[config.mk]
export PLATFORM = ihp-sg13g2
export DESIGN_NAME = pipe_hazard_ctrl
export DESIGN_NICKNAME = d
export VERILOG_FILES = /design/src/rtl/pipe_hazard_ctrl.sv
export SDC_FILE = /design/constraint.sdc
export NUM_CORES = 1
export LEC_CHECK = 0
export BUFFER_PORTS_ARGS = -buffer_cell sg13g2_buf_4
export CAP_MARGIN = 10
export CORE_ASPECT_RATIO = 1.5
export CORE_MARGIN = 20
export CORE_UTILIZATION = 46
export DETAILED_ROUTE_END_ITERATION = 10
export PLACE_DENSITY = 0.72
export SLEW_MARGIN = 30
export SYNTH_ARGS = -nofsm -noshare
export SYNTH_HDL_FRONTEND = slang
export SYNTH_SLANG_ARGS = --single-unit
[constraint.sdc]
create_clock -name clk -period 5.3 [get_ports clk]
set_input_delay 0.53 -clock clk [delete_from_list [all_inputs] [get_ports clk]]
set_output_delay 0.53 -clock clk [all_outputs]
set_load 0.05 [all_outputs]
[src/rtl/pipe_hazard_ctrl.sv]
// Pipeline control for the five-stage Y86-64 pipeline: stall/bubble generation,
// exception drain/halt sequencing and saturating performance counters.
module pipe_hazard_ctrl #(
    parameter int          CNT_W    = 32,
    parameter logic [2:0]  STAT_AOK = 3'd1,
    parameter logic [2:0]  STAT_HLT = 3'd2,
    parameter logic [2:0]  STAT_ADR = 3'd3,
    parameter logic [2:0]  STAT_INS = 3'd4
) (
    input  logic             clk,
    input  logic             reset,
    input  logic [3:0]       D_Ins_Code,
    input  logic [3:0]       E_Ins_Code,
    input  logic [3:0]       M_Ins_Code,
    input  logic [3:0]       E_dstM,
    input  logic [3:0]       d_srcA,
    input  logic [3:0]       d_srcB,
    input  logic             e_Cnd,
    input  logic [2:0]       m_stat,
    input  logic [2:0]       W_stat,
    output logic             F_stall,
    output logic             D_stall,
    output logic             D_bubble,
    output logic             E_bubble,
    output logic             M_bubble,
    output logic             W_stall,
    output logic             set_cc,
    output logic             halted,
    output logic [2:0]       halt_stat,
    output logic [CNT_W-1:0] cycle_cnt,
    output logic [CNT_W-1:0] stall_cnt,
    output logic [CNT_W-1:0] flush_cnt
);

    localparam logic [3:0] I_MRMOVQ = 4'h5;
    localparam logic [3:0] I_OPQ    = 4'h6;
    localparam logic [3:0] I_JXX    = 4'h7;
    localparam logic [3:0] I_RET    = 4'h9;
    localparam logic [3:0] I_POPQ   = 4'hB;
    localparam logic [3:0] R_NONE   = 4'hF;

    typedef enum logic [1:0] {
        S_RUN    = 2'd0,
        S_DRAIN  = 2'd1,
        S_HALTED = 2'd2
    } state_t;

    state_t           r_state;
    state_t           w_next_state;
    logic [2:0]       r_halt_stat;
    logic [CNT_W-1:0] r_cycle_cnt;
    logic [CNT_W-1:0] r_stall_cnt;
    logic [CNT_W-1:0] r_flush_cnt;

    logic w_lu, w_rt, w_mp, w_m_exc, w_w_exc, w_active;

    function automatic logic f_exc(input logic [2:0] s);
        case (s)
            STAT_AOK:                     f_exc = 1'b0;
            STAT_HLT, STAT_ADR, STAT_INS: f_exc = 1'b1;
            default:                      f_exc = 1'b0;
        endcase
    endfunction

    assign w_lu = (E_Ins_Code == I_MRMOVQ || E_Ins_Code == I_POPQ) && E_dstM != R_NONE &&
                  (E_dstM == d_srcA || E_dstM == d_srcB);
    assign w_rt = (D_Ins_Code == I_RET) || (E_Ins_Code == I_RET) || (M_Ins_Code == I_RET);
    assign w_mp = (E_Ins_Code == I_JXX) && !e_Cnd;
    assign w_m_exc  = f_exc(m_stat);
    assign w_w_exc  = f_exc(W_stat);
    assign w_active = (r_state != S_HALTED);

    // NOTE: every output gets a default before the case so no latch is inferred.
    always_comb begin
        w_next_state = r_state;
        F_stall  = w_lu || w_rt;
        D_stall  = w_lu;
        D_bubble = w_mp || (w_rt && !w_lu);
        E_bubble = w_mp || w_lu;
        M_bubble = w_m_exc || w_w_exc;
        W_stall  = w_w_exc;
        set_cc   = (E_Ins_Code == I_OPQ) && !w_m_exc && !w_w_exc;
        halted   = 1'b0;
        case (r_state)
            S_RUN: begin
                if (w_w_exc)      w_next_state = S_HALTED;
                else if (w_m_exc) w_next_state = S_DRAIN;
            end
            S_DRAIN: begin
                if (w_w_exc) w_next_state = S_HALTED;
            end
            S_HALTED: begin
                F_stall  = 1'b1;
                D_stall  = 1'b1;
                D_bubble = 1'b0;
                E_bubble = 1'b1;
                M_bubble = 1'b1;
                W_stall  = 1'b1;
                set_cc   = 1'b0;
                halted   = 1'b1;
            end
            default: w_next_state = S_RUN;
        endcase
    end

    // NOTE: sequential state uses non-blocking assignments so all registers update together.
    always_ff @(posedge clk or posedge reset) begin
        if (reset) begin
            r_state     <= S_RUN;
            r_halt_stat <= 3'd0;
            r_cycle_cnt <= '0;
            r_stall_cnt <= '0;
            r_flush_cnt <= '0;
        end else begin
            r_state <= w_next_state;
            if (w_active && w_next_state == S_HALTED)
                r_halt_stat <= W_stat;
            // Counters stick at all-ones instead of wrapping.
            if (w_active && r_cycle_cnt != '1)
                r_cycle_cnt <= r_cycle_cnt + 1'b1;
            if (w_active && w_lu && r_stall_cnt != '1)
                r_stall_cnt <= r_stall_cnt + 1'b1;
            if (w_active && w_mp && r_flush_cnt != '1)
                r_flush_cnt <= r_flush_cnt + 1'b1;
        end
    end

    assign halt_stat = r_halt_stat;
    assign cycle_cnt = r_cycle_cnt;
    assign stall_cnt = r_stall_cnt;
    assign flush_cnt = r_flush_cnt;

endmodule

==> metrics.txt, run 1 <==
core area=0.0190 mm²; Worst Path Max Fanout=4; wl on Metal2=9580 µm; H-tree levels=4; Post-DRT Antenna Nets=0; Port Buf Inserts=139; routability cong.=0.617; Detailed Place HPWL=14500 µm; Maximum Capacitance Violations=0; final WL=17600 µm; initial DRC count=218; FMAX=528 MHz; initial antenna violation count=0; Initial Utilization=47.5%; Power Dens Cells=177 mW/mm²; Clock Tree Root=buf_8; worst-case clock skew=9.35 ps; most common flop cell mapped by yosys=dfrbpq_1; Final setup viols=0; Final Hold Fails=0; hold depth=1; syn_area_per_cell=18.7 µm²; final antenna diode count=0; Remaining DRCs=0; Worst slew margin=83.7%; vias per std cell=5.89; fin crit share=35.7%; Die Area=0.0327 mm²; synthesized area=0.00903 mm²; RSZ-0062 raised after global routing=false; first-pass GRT wire length=27400 µm; Inst Count DP=625; worst path required time=4770 ps; area delta synth->final=30.9%; Die Y=212 µm; Congestion Overflow GR=0; Unique masters post-synth=31; outcome=complete, but fails checks; synthesized flop and latch total=101; max-fanout violation count=1; Max clock buf depth=2; Syn Inst Count=483; Worst setup EP type=output port; pin count of the biggest net entering global routing=17; TritonCTS clock tree=done; fin nets=677; hold_buf cts=0; clk slew on worst S/H paths=30 ps; Metal4 WL=254 µm; worst hold path class=register to register; row count=44; top layer in use=Metal4; vias in the first global route=3897; Post-CTS Setup Inserts=0; die width=154 µm; Tightest Pin Transition=408 ps; Crit Path Class=primary input to output port; Tap Count=0; RR Startpoint=r_state[1]; CTS buffer count=17; via count=3846; failing checks=fanout limit; post_cts resized=0; Final min period=1890 ps; post-DR wirelength/cell=27.0 µm; Register-to-Register Path Depth=8; Synth Net Count=516; fin cells=653; Seq/Total Area, Yosys=54.8%; Max Slew Vio Count=0; Worst VDD drop=2.41 mV; critical path arrival=1360 ps; DR pass1 iterations=6; I/O pins=140; Syn. warnings=1; Sink Count=101; all-layer global routing usage=7.50%; leakage=540 nW; Worst-Skew Late Latency=300 ps; Hold Path Sink=flush_cnt[26]; reg2reg end=flush_cnt[26]; CP Launch Type=primary input; Metal3 WL post-DR=7790 µm; hold path start=flush_cnt[26]; reg2reg setup slack=3510 ps; Sum Neg Setup Slack=0 ps; share of cells above drive strength 1=25.1%
-- cells in the mapped netlist, types with 4 or more instances --
cell,number,area (µm²)
dfrbpq_1,101,4950
xor2_1,9,131
nor3_1,19,172
nand3_1,37,336
and3_1,13,165
o21ai_1,8,72.6
nand2b_1,4,36.3
buf_1,11,79.8
inv_1,21,114
nor4_1,4,43.5
nor2b_1,6,54.4
and4_1,14,203
nand2_1,36,261
a21oi_1,21,191
nand4_1,37,403
xnor2_1,74,1070
nor2_1,23,167
mux2_1,6,109
and2_1,16,145
-- layer usage --
| metal | vias up | global-route usage (%) |
|---|---|---|
| Metal5 | - | 0 |
| Metal4 | 0 | 0.0697 |
| Metal3 | 53 | 11.1 |
| Metal2 | 1706 | 19.9 |
| Metal1 | 2087 | - |
-- kinds of logic (layout without fill, tap and decap cells) --
family	count (synthesis)	after routing	share of synthesized area [%]
flip-flops	101	101	54.8
AO/OA/AOI/OAI	32	32	3.33
buffers and inverters	39	209	3.35
XOR/XNOR	83	83	13.3
multiplexers	6	6	1.21
AND/OR/NAND/NOR	222	222	24.0
-- where the power goes --
group	total, mW	internal [mW]	switching [mW]
Combinational	0.284	0.106	0.178
Clock	0.680	0.458	0.222
Sequential	1.13	1.09	0.0340
Total	2.09	1.66	0.434
-- metrics by stage --
stage,worst slack (ps),utilization (%),instance area [µm²],hold WS (ps),power [mW]
floorplan,2820,-,9030,319,1.32
global placement,3300,58.0,11000,285,1.42
detailed placement,3190,58.0,11000,290,1.42
CTS,3400,62.3,11800,299,2.11
global route,3240,62.3,11800,303,2.15
finish,3410,62.3,11800,295,2.09
-- critical path, stage by stage --
cell	delay, ps
buf_4	60
nand2b_1	80
o21ai_1	100
and3_1	190
nand2_1	100
nand2_1	90
or2_1	90
buf_4	120
-- layout by cell type, fill, tap and decap left out, types with 2 or more instances in the layout --
| master | count |
|---|---|
| a21o_1 | 3 |
| a21oi_1 | 21 |
| and2_1 | 16 |
| and3_1 | 13 |
| and4_1 | 14 |
| buf_1 | 20 |
| buf_16 | 16 |
| buf_4 | 139 |
| dfrbpq_1 | 101 |
| inv_1 | 32 |
| mux2_1 | 6 |
| nand2_1 | 36 |
| nand2b_1 | 4 |
| nand3_1 | 37 |
| nand3b_1 | 3 |
| nand4_1 | 37 |
| nor2_1 | 23 |
| nor2b_1 | 6 |
| nor3_1 | 19 |
| nor3_2 | 3 |
| nor4_1 | 4 |
| o21ai_1 | 8 |
| or2_1 | 2 |
| xnor2_1 | 74 |
| xor2_1 | 9 |
-- worst max-delay path by stage --
stage	startpoint	end	slack, ps
after floorplan	reset	cycle_cnt[0]	2820
after global placement	E_Ins_Code[3]	flush_cnt[29]	3300
after detailed placement	E_Ins_Code[3]	flush_cnt[26]	3190
after CTS	E_Ins_Code[3]	E_bubble	3400
after global routing	r_state[1]	flush_cnt[26]	3240
final	E_Ins_Code[3]	E_bubble	3410
-- sequential cells by signal (all words and copies together), names as in the netlist --
name and count:
r_state 2, stall_cnt 32, cycle_cnt 32, flush_cnt 32, halt_stat 3
-- final cells by class --
type	count	area, µm²
Clock inverter	11	59.9
Timing Repair Buffer	159	2160
Multi-Input combinational cell	343	3780
Sequential cell	101	4950
Clock buffer	17	749
Fill cell	944	7170
Inverter	22	125
No activity file was read; power rests on OpenSTA's default activity.
==> inputs of run 2 (changes only) <==
- clock period: 5.3 -> 1.9 ns (I/O delays scaled with it)
==> metrics.txt, run 2 (synthesis gave the netlist of run 1 again) <==
vias per std cell=5.91 (+0.38%); final WL=17700 µm (+0.68%); Metal4 WL=117 µm (-54%); Die Area=0.0327 mm² (unchanged); sequential cell area=0.00495 mm² (unchanged); routability cong.=0.618 (+0.18%); via count=3896 (+1.3%); CP peak stage delay=330 ps (+140 ps); Initial Utilization=47.5% (unchanged); CP delay by family, top=simple AND/OR/NAND/NOR gates; worst hold path class=primary input to register; clk slew on worst S/H paths=30 ps (about the same); final antenna diode count=0 (unchanged); failing checks=fanout limit; Detailed Place HPWL=14600 µm (+0.32%); Max clock buf depth=2 (unchanged); post-DR wirelength/cell=26.9 µm (-0.24%); CP Buf/Inv Count=0 (-2); fin nets=683 (+0.89%); max-fanout violation count=1 (unchanged); worst-case clock skew=2.88 ps (-6.46 ps); most frequent cells in the layout=buf_4, dfrbpq_1, xnor2_1; initial DRC count=182 (-17%); Tightest Pin Transition=395 ps (-13.5 ps); reg2reg setup slack=230 ps (-3280 ps); die width=154 µm (unchanged); Post-DRT Antenna Nets=0 (unchanged); fin crit share=88.1%; DP Area=0.0111 mm² (+0.44%); commonest non-fill, non-tap cell in the layout=buf_4; Post-CTS Setup Inserts=0 (unchanged); DR pass1 iterations=4 (-2); all-layer global routing usage=7.57% (+0.061 points); wl on Metal2=9710 µm (+1.3%); pin count of the biggest net entering global routing=17 (unchanged); post_cts resized=0 (unchanged); CTS buffer count=17 (unchanged); area delta synth->final=31.5%; initial antenna violation count=0 (unchanged); Max Slew Vio Count=0 (unchanged); Final min period=1670 ps; RSZ-0062 raised after global routing=false; Tap Count=0 (unchanged); leakage=538 nW (-0.50%); post-route design area=0.0119 mm² (+0.41%); Die Y=212 µm (unchanged); worst path cell trace=nand4_1, nor4_1, and2_1, nand4_1, nor3_1, mux2_1; CP Launch Type=register; Sum Neg Setup Slack=0 ps (unchanged); H-tree levels=4 (unchanged); outcome=complete, but fails checks; Maximum Capacitance Violations=0 (unchanged); core area=0.0190 mm² (unchanged); I/O pins=140 (unchanged); Final setup viols=0 (unchanged); TritonCTS clock tree=done; FMAX=598 MHz; Worst Path Max Fanout=6 (+2); vias in the first global route=4018 (+3.1%); Worst path most repeated cell=nand4_1; Worst-Skew Late Latency=290 ps (about the same); critical path arrival=1850 ps (+490 ps); Sink Count=101 (unchanged); Metal3 WL post-DR=7920 µm (+1.6%); Worst setup EP type=register; Congestion Overflow GR=0 (unchanged); Worst slew margin=84.3% (+0.54 points); Remaining DRCs=0 (unchanged); Port Buf Inserts=139 (unchanged); Max stage delay cell, worst path=nor4_1; fin util=62.5% (+0.26 points); worst path required time=2080 ps (-2690 ps); Clock Tree Root=buf_8; Worst VDD drop=16.7 mV (+590%); hold_buf cts=0 (unchanged); share of cells above drive strength 1=25.3% (+0.23 points); area of the multi-input gates=0.00378 mm² (unchanged); Crit Path Class=register to register; Final Hold Fails=0 (unchanged); first-pass GRT wire length=27800 µm (+1.4%); top layer in use=Metal4; fillcell total=944 (unchanged); row count=44 (unchanged); Power Dens Cells=491 mW/mm² (+180%)
==> run 2: cell type report <==
class / instances / area share [%]
inverter: 22 / 1.07
timing repair buffer: 165 / 18.6
clock inverter: 11 / 0.504
clock buffer: 17 / 6.31
multi-input combinational: 343 / 31.9
sequential: 101 / 41.7
==> run 2: layer usage <==
metal / up-vias / GRT usage (%)
Metal5: - / 0
Metal4: 0 / 0
Metal3: 43 / 11.9
Metal1: 2093 / -
Metal2: 1760 / 19.2
==> run 2: path summary, 6_finish.rpt <==
kind / cells after the start / from / to
min: 2 / W_stat[0] / halt_stat[0]
min in group asynchronous: 3 / reset / cycle_cnt[26]
max: 6 / cycle_cnt[14] / cycle_cnt[30]
min reg2reg: 1 / cycle_cnt[26] / cycle_cnt[26]
max reg2reg: 6 / cycle_cnt[14] / cycle_cnt[30]
max in group asynchronous: 5 / reset / cycle_cnt[11]
==> run 2: report_power, final <==
| part | switching, mW | internal, mW |
|---|---|---|
| combinational | 0.496 | 0.297 |
| sequential | 0.0935 | 3.05 |
| clock | 0.616 | 1.28 |
| total | 1.21 | 4.62 |
==> run 2: metrics by stage <==
step / worst slack [ps] / hold slack, ps / total power, mW / std cells
floorplan: 160 / 319 / 3.67 / 483
global placement: 307 / 285 / 3.95 / 631
detailed placement: 228 / 288 / 3.97 / 631
CTS: 216 / 74.1 / 5.87 / 659
global route: 81.1 / 71.6 / 6.00 / 659
finish: 226 / 93.2 / 5.83 / 659
==> inputs of run 3 (changes only) <==
- CORE_UTILIZATION: 46 -> 54
- PLACE_DENSITY: 0.72 -> 0.82
==> metrics.txt, run 3 (synthesis gave the netlist of run 1 again) <==
vias in the first global route=4087 (+1.7%); fillcell total=694 (-26%); CP delay by family, top=simple AND/OR/NAND/NOR gates; RSZ-0062 raised after global routing=false; Sum Neg Setup Slack=0 ps (unchanged); worst path cell trace=and4_1, and3_1, and4_1, and3_1, buf_1, nand4_1, xnor2_1; post-DR wirelength/cell=27.3 µm (+1.4%); worst-case clock skew=5.25 ps (+2.37 ps); Detailed Place HPWL=14600 µm (+0.39%); outcome=complete, but fails checks; failing checks=fanout limit; RR Startpoint=stall_cnt[0]; Worst slew margin=84.1% (-0.20 points); CTS buffer count=17 (unchanged); area delta synth->final=31.4% (about the same); Int Pwr=4.62 mW (about the same); most frequent cells in the layout=buf_4, dfrbpq_1, xnor2_1; worst path required time=2070 ps (about the same); Comb power frac=13.6% (about the same); Initial Utilization=55.5% (+7.9 points); area of the multi-input gates=0.00378 mm² (unchanged); Die Area=0.0289 mm² (-12%); Port Buf Inserts=139 (unchanged); clock network power share=32.4% (about the same); Maximum Capacitance Violations=0 (unchanged); leakage=377 nW (-30%); FMAX=594 MHz (-0.66%); hold_ws=101 ps (+7.54 ps); Final setup viols=0 (unchanged); row count=41 (-6.8%); Tap Count=0 (unchanged); via count=3977 (+2.1%); fin nets=682 (-0.15%); Max stage delay cell, worst path=dfrbpq_1; CP Launch Point=stall_cnt[0]; Post-DRT Antenna Nets=0 (unchanged); final WL=18000 µm (+1.3%); Seq pwr share=54.0% (about the same); fin crit share=88.7% (+0.59 points); Crit Path Class=register to register; core area=0.0163 mm² (-14%); sw power=1.20 mW (about the same); grt Metal3 use=12.3% (+0.37 points); Metal3 WL post-DR=7360 µm (-7.1%); commonest non-fill, non-tap cell in the layout=buf_4; Die Y=198 µm (-6.2%); Sink Count=101 (unchanged); Post-CTS Setup Inserts=0 (unchanged); final antenna diode count=0 (unchanged); initial antenna violation count=0 (unchanged); max-fanout violation count=1 (unchanged); critical path arrival=1860 ps (about the same); DR pass1 iterations=4 (unchanged); die width=146 µm (-5.7%); share of cells above drive strength 1=25.1% (-0.27 points); vias per std cell=6.04 (+2.2%); hold depth=2 (unchanged); GR Layer Usage Metal2=24.3% (+5.1 points); worst hold path class=primary input to register; pin count of the biggest net entering global routing=17 (unchanged); wl on Metal2=10300 µm (+6.3%); Switching Fraction=20.7% (about the same); TritonCTS clock tree=done; sequential cell area=0.00495 mm² (unchanged); Remaining DRCs=0 (unchanged); reg2reg end=stall_cnt[26]; Worst VDD drop=4.05 mV (-76%); Worst-Skew Late Latency=290 ps (about the same); Metal4 WL=294 µm (+150%); Congestion Overflow GR=0 (unchanged); Final Power=5.83 mW (about the same); Inst Count DP=630 (-0.16%); first-pass GRT wire length=28600 µm (+2.9%); post_cts resized=0 (unchanged); Final min period=1680 ps (+11.1 ps); CP peak stage delay=260 ps (-70 ps); CP endpoint=stall_cnt[26]; Power Dens Cells=491 mW/mm² (about the same); Clock Tree Root=buf_8; Max clock buf depth=2 (unchanged); initial DRC count=238 (+31%); Register-to-Register Path Depth=7 (+1); CP Depth=7 (+1); reg2reg setup slack=220 ps (about the same); Tightest Pin Transition=400 ps (+4.99 ps); clk slew on worst S/H paths=30 ps (about the same); Final Hold Fails=0 (unchanged); routability cong.=0.593 (-4.1%); all-layer global routing usage=8.77% (+1.2 points); CP Buf/Inv Count=1 (+1); Worst Path Max Fanout=8 (+2); Worst setup EP type=register; I/O pins=140 (unchanged); Max Slew Vio Count=0 (unchanged); grt peak-use layer=Metal2; GRT Metal4 Usage=0.112% (+0.11 points); H-tree levels=4 (unchanged); hold_buf cts=0 (unchanged); CP Launch Type=register; fin cells=658 (-0.15%)
run 3: cell count changes in the layout (fill, tap and decap cells not counted):
| cell | previous run | this run |
|---|---|---|
| buf_1 | 24 | 25 |
| buf_2 | 2 | 0 |
run 3: how the worst min path moves through the flow:
stage	endpoint	slack, ps	from
detailed placement	stall_cnt[5]	290	stall_cnt[5]
CTS	halt_stat[0]	90	W_stat[0]
floorplan	halt_stat[0]	320	W_stat[0]
finish	halt_stat[0]	100	W_stat[0]
global placement	flush_cnt[21]	280	flush_cnt[21]
global route	halt_stat[0]	80	W_stat[0]
run 3: final cells by class:
class	instances	area share (%)
flip-flops and latches	101	41.7
multi-input cells	343	31.9
repair buffers	164	18.5
clock buffers	17	6.31
inverters	22	1.07
clock inverters	11	0.505
run 3: power by group through the flow:
stage	Combinational, mW	Clock (mW)	Sequential, mW
after detailed placement	0.802	0	3.17
after global routing	0.841	1.99	3.16
after global placement	0.784	0	3.16
final	0.793	1.89	3.14
after floorplan	0.344	0	3.32
after CTS	0.799	1.92	3.14
run 3: metal layers:
| metal | share of wire, % | vias to the layer above |
|---|---|---|
| Metal1 | - | 2101 |
| Metal2 | 57 | 1821 |
| Metal3 | 41 | 55 |
| Metal4 | 1.6 | 0 |
| Metal5 | 0 | - |
run 3: worst register-to-register path, stage delays in order (launching register included):
cell and delay, ps:
dfrbpq_1 260, and4_1 190, and3_1 220, and4_1 190
and3_1 210, buf_1 190, nand4_1 180, xnor2_1 130
run 3: through the flow:
stage,util (%),area [µm²],setup slack (ps)
after floorplan,-,9040,160
after global placement,67.9,11100,306
after detailed placement,67.9,11100,232
after CTS,72.8,11900,201
after global routing,72.8,11900,35.1
final,72.8,11900,215
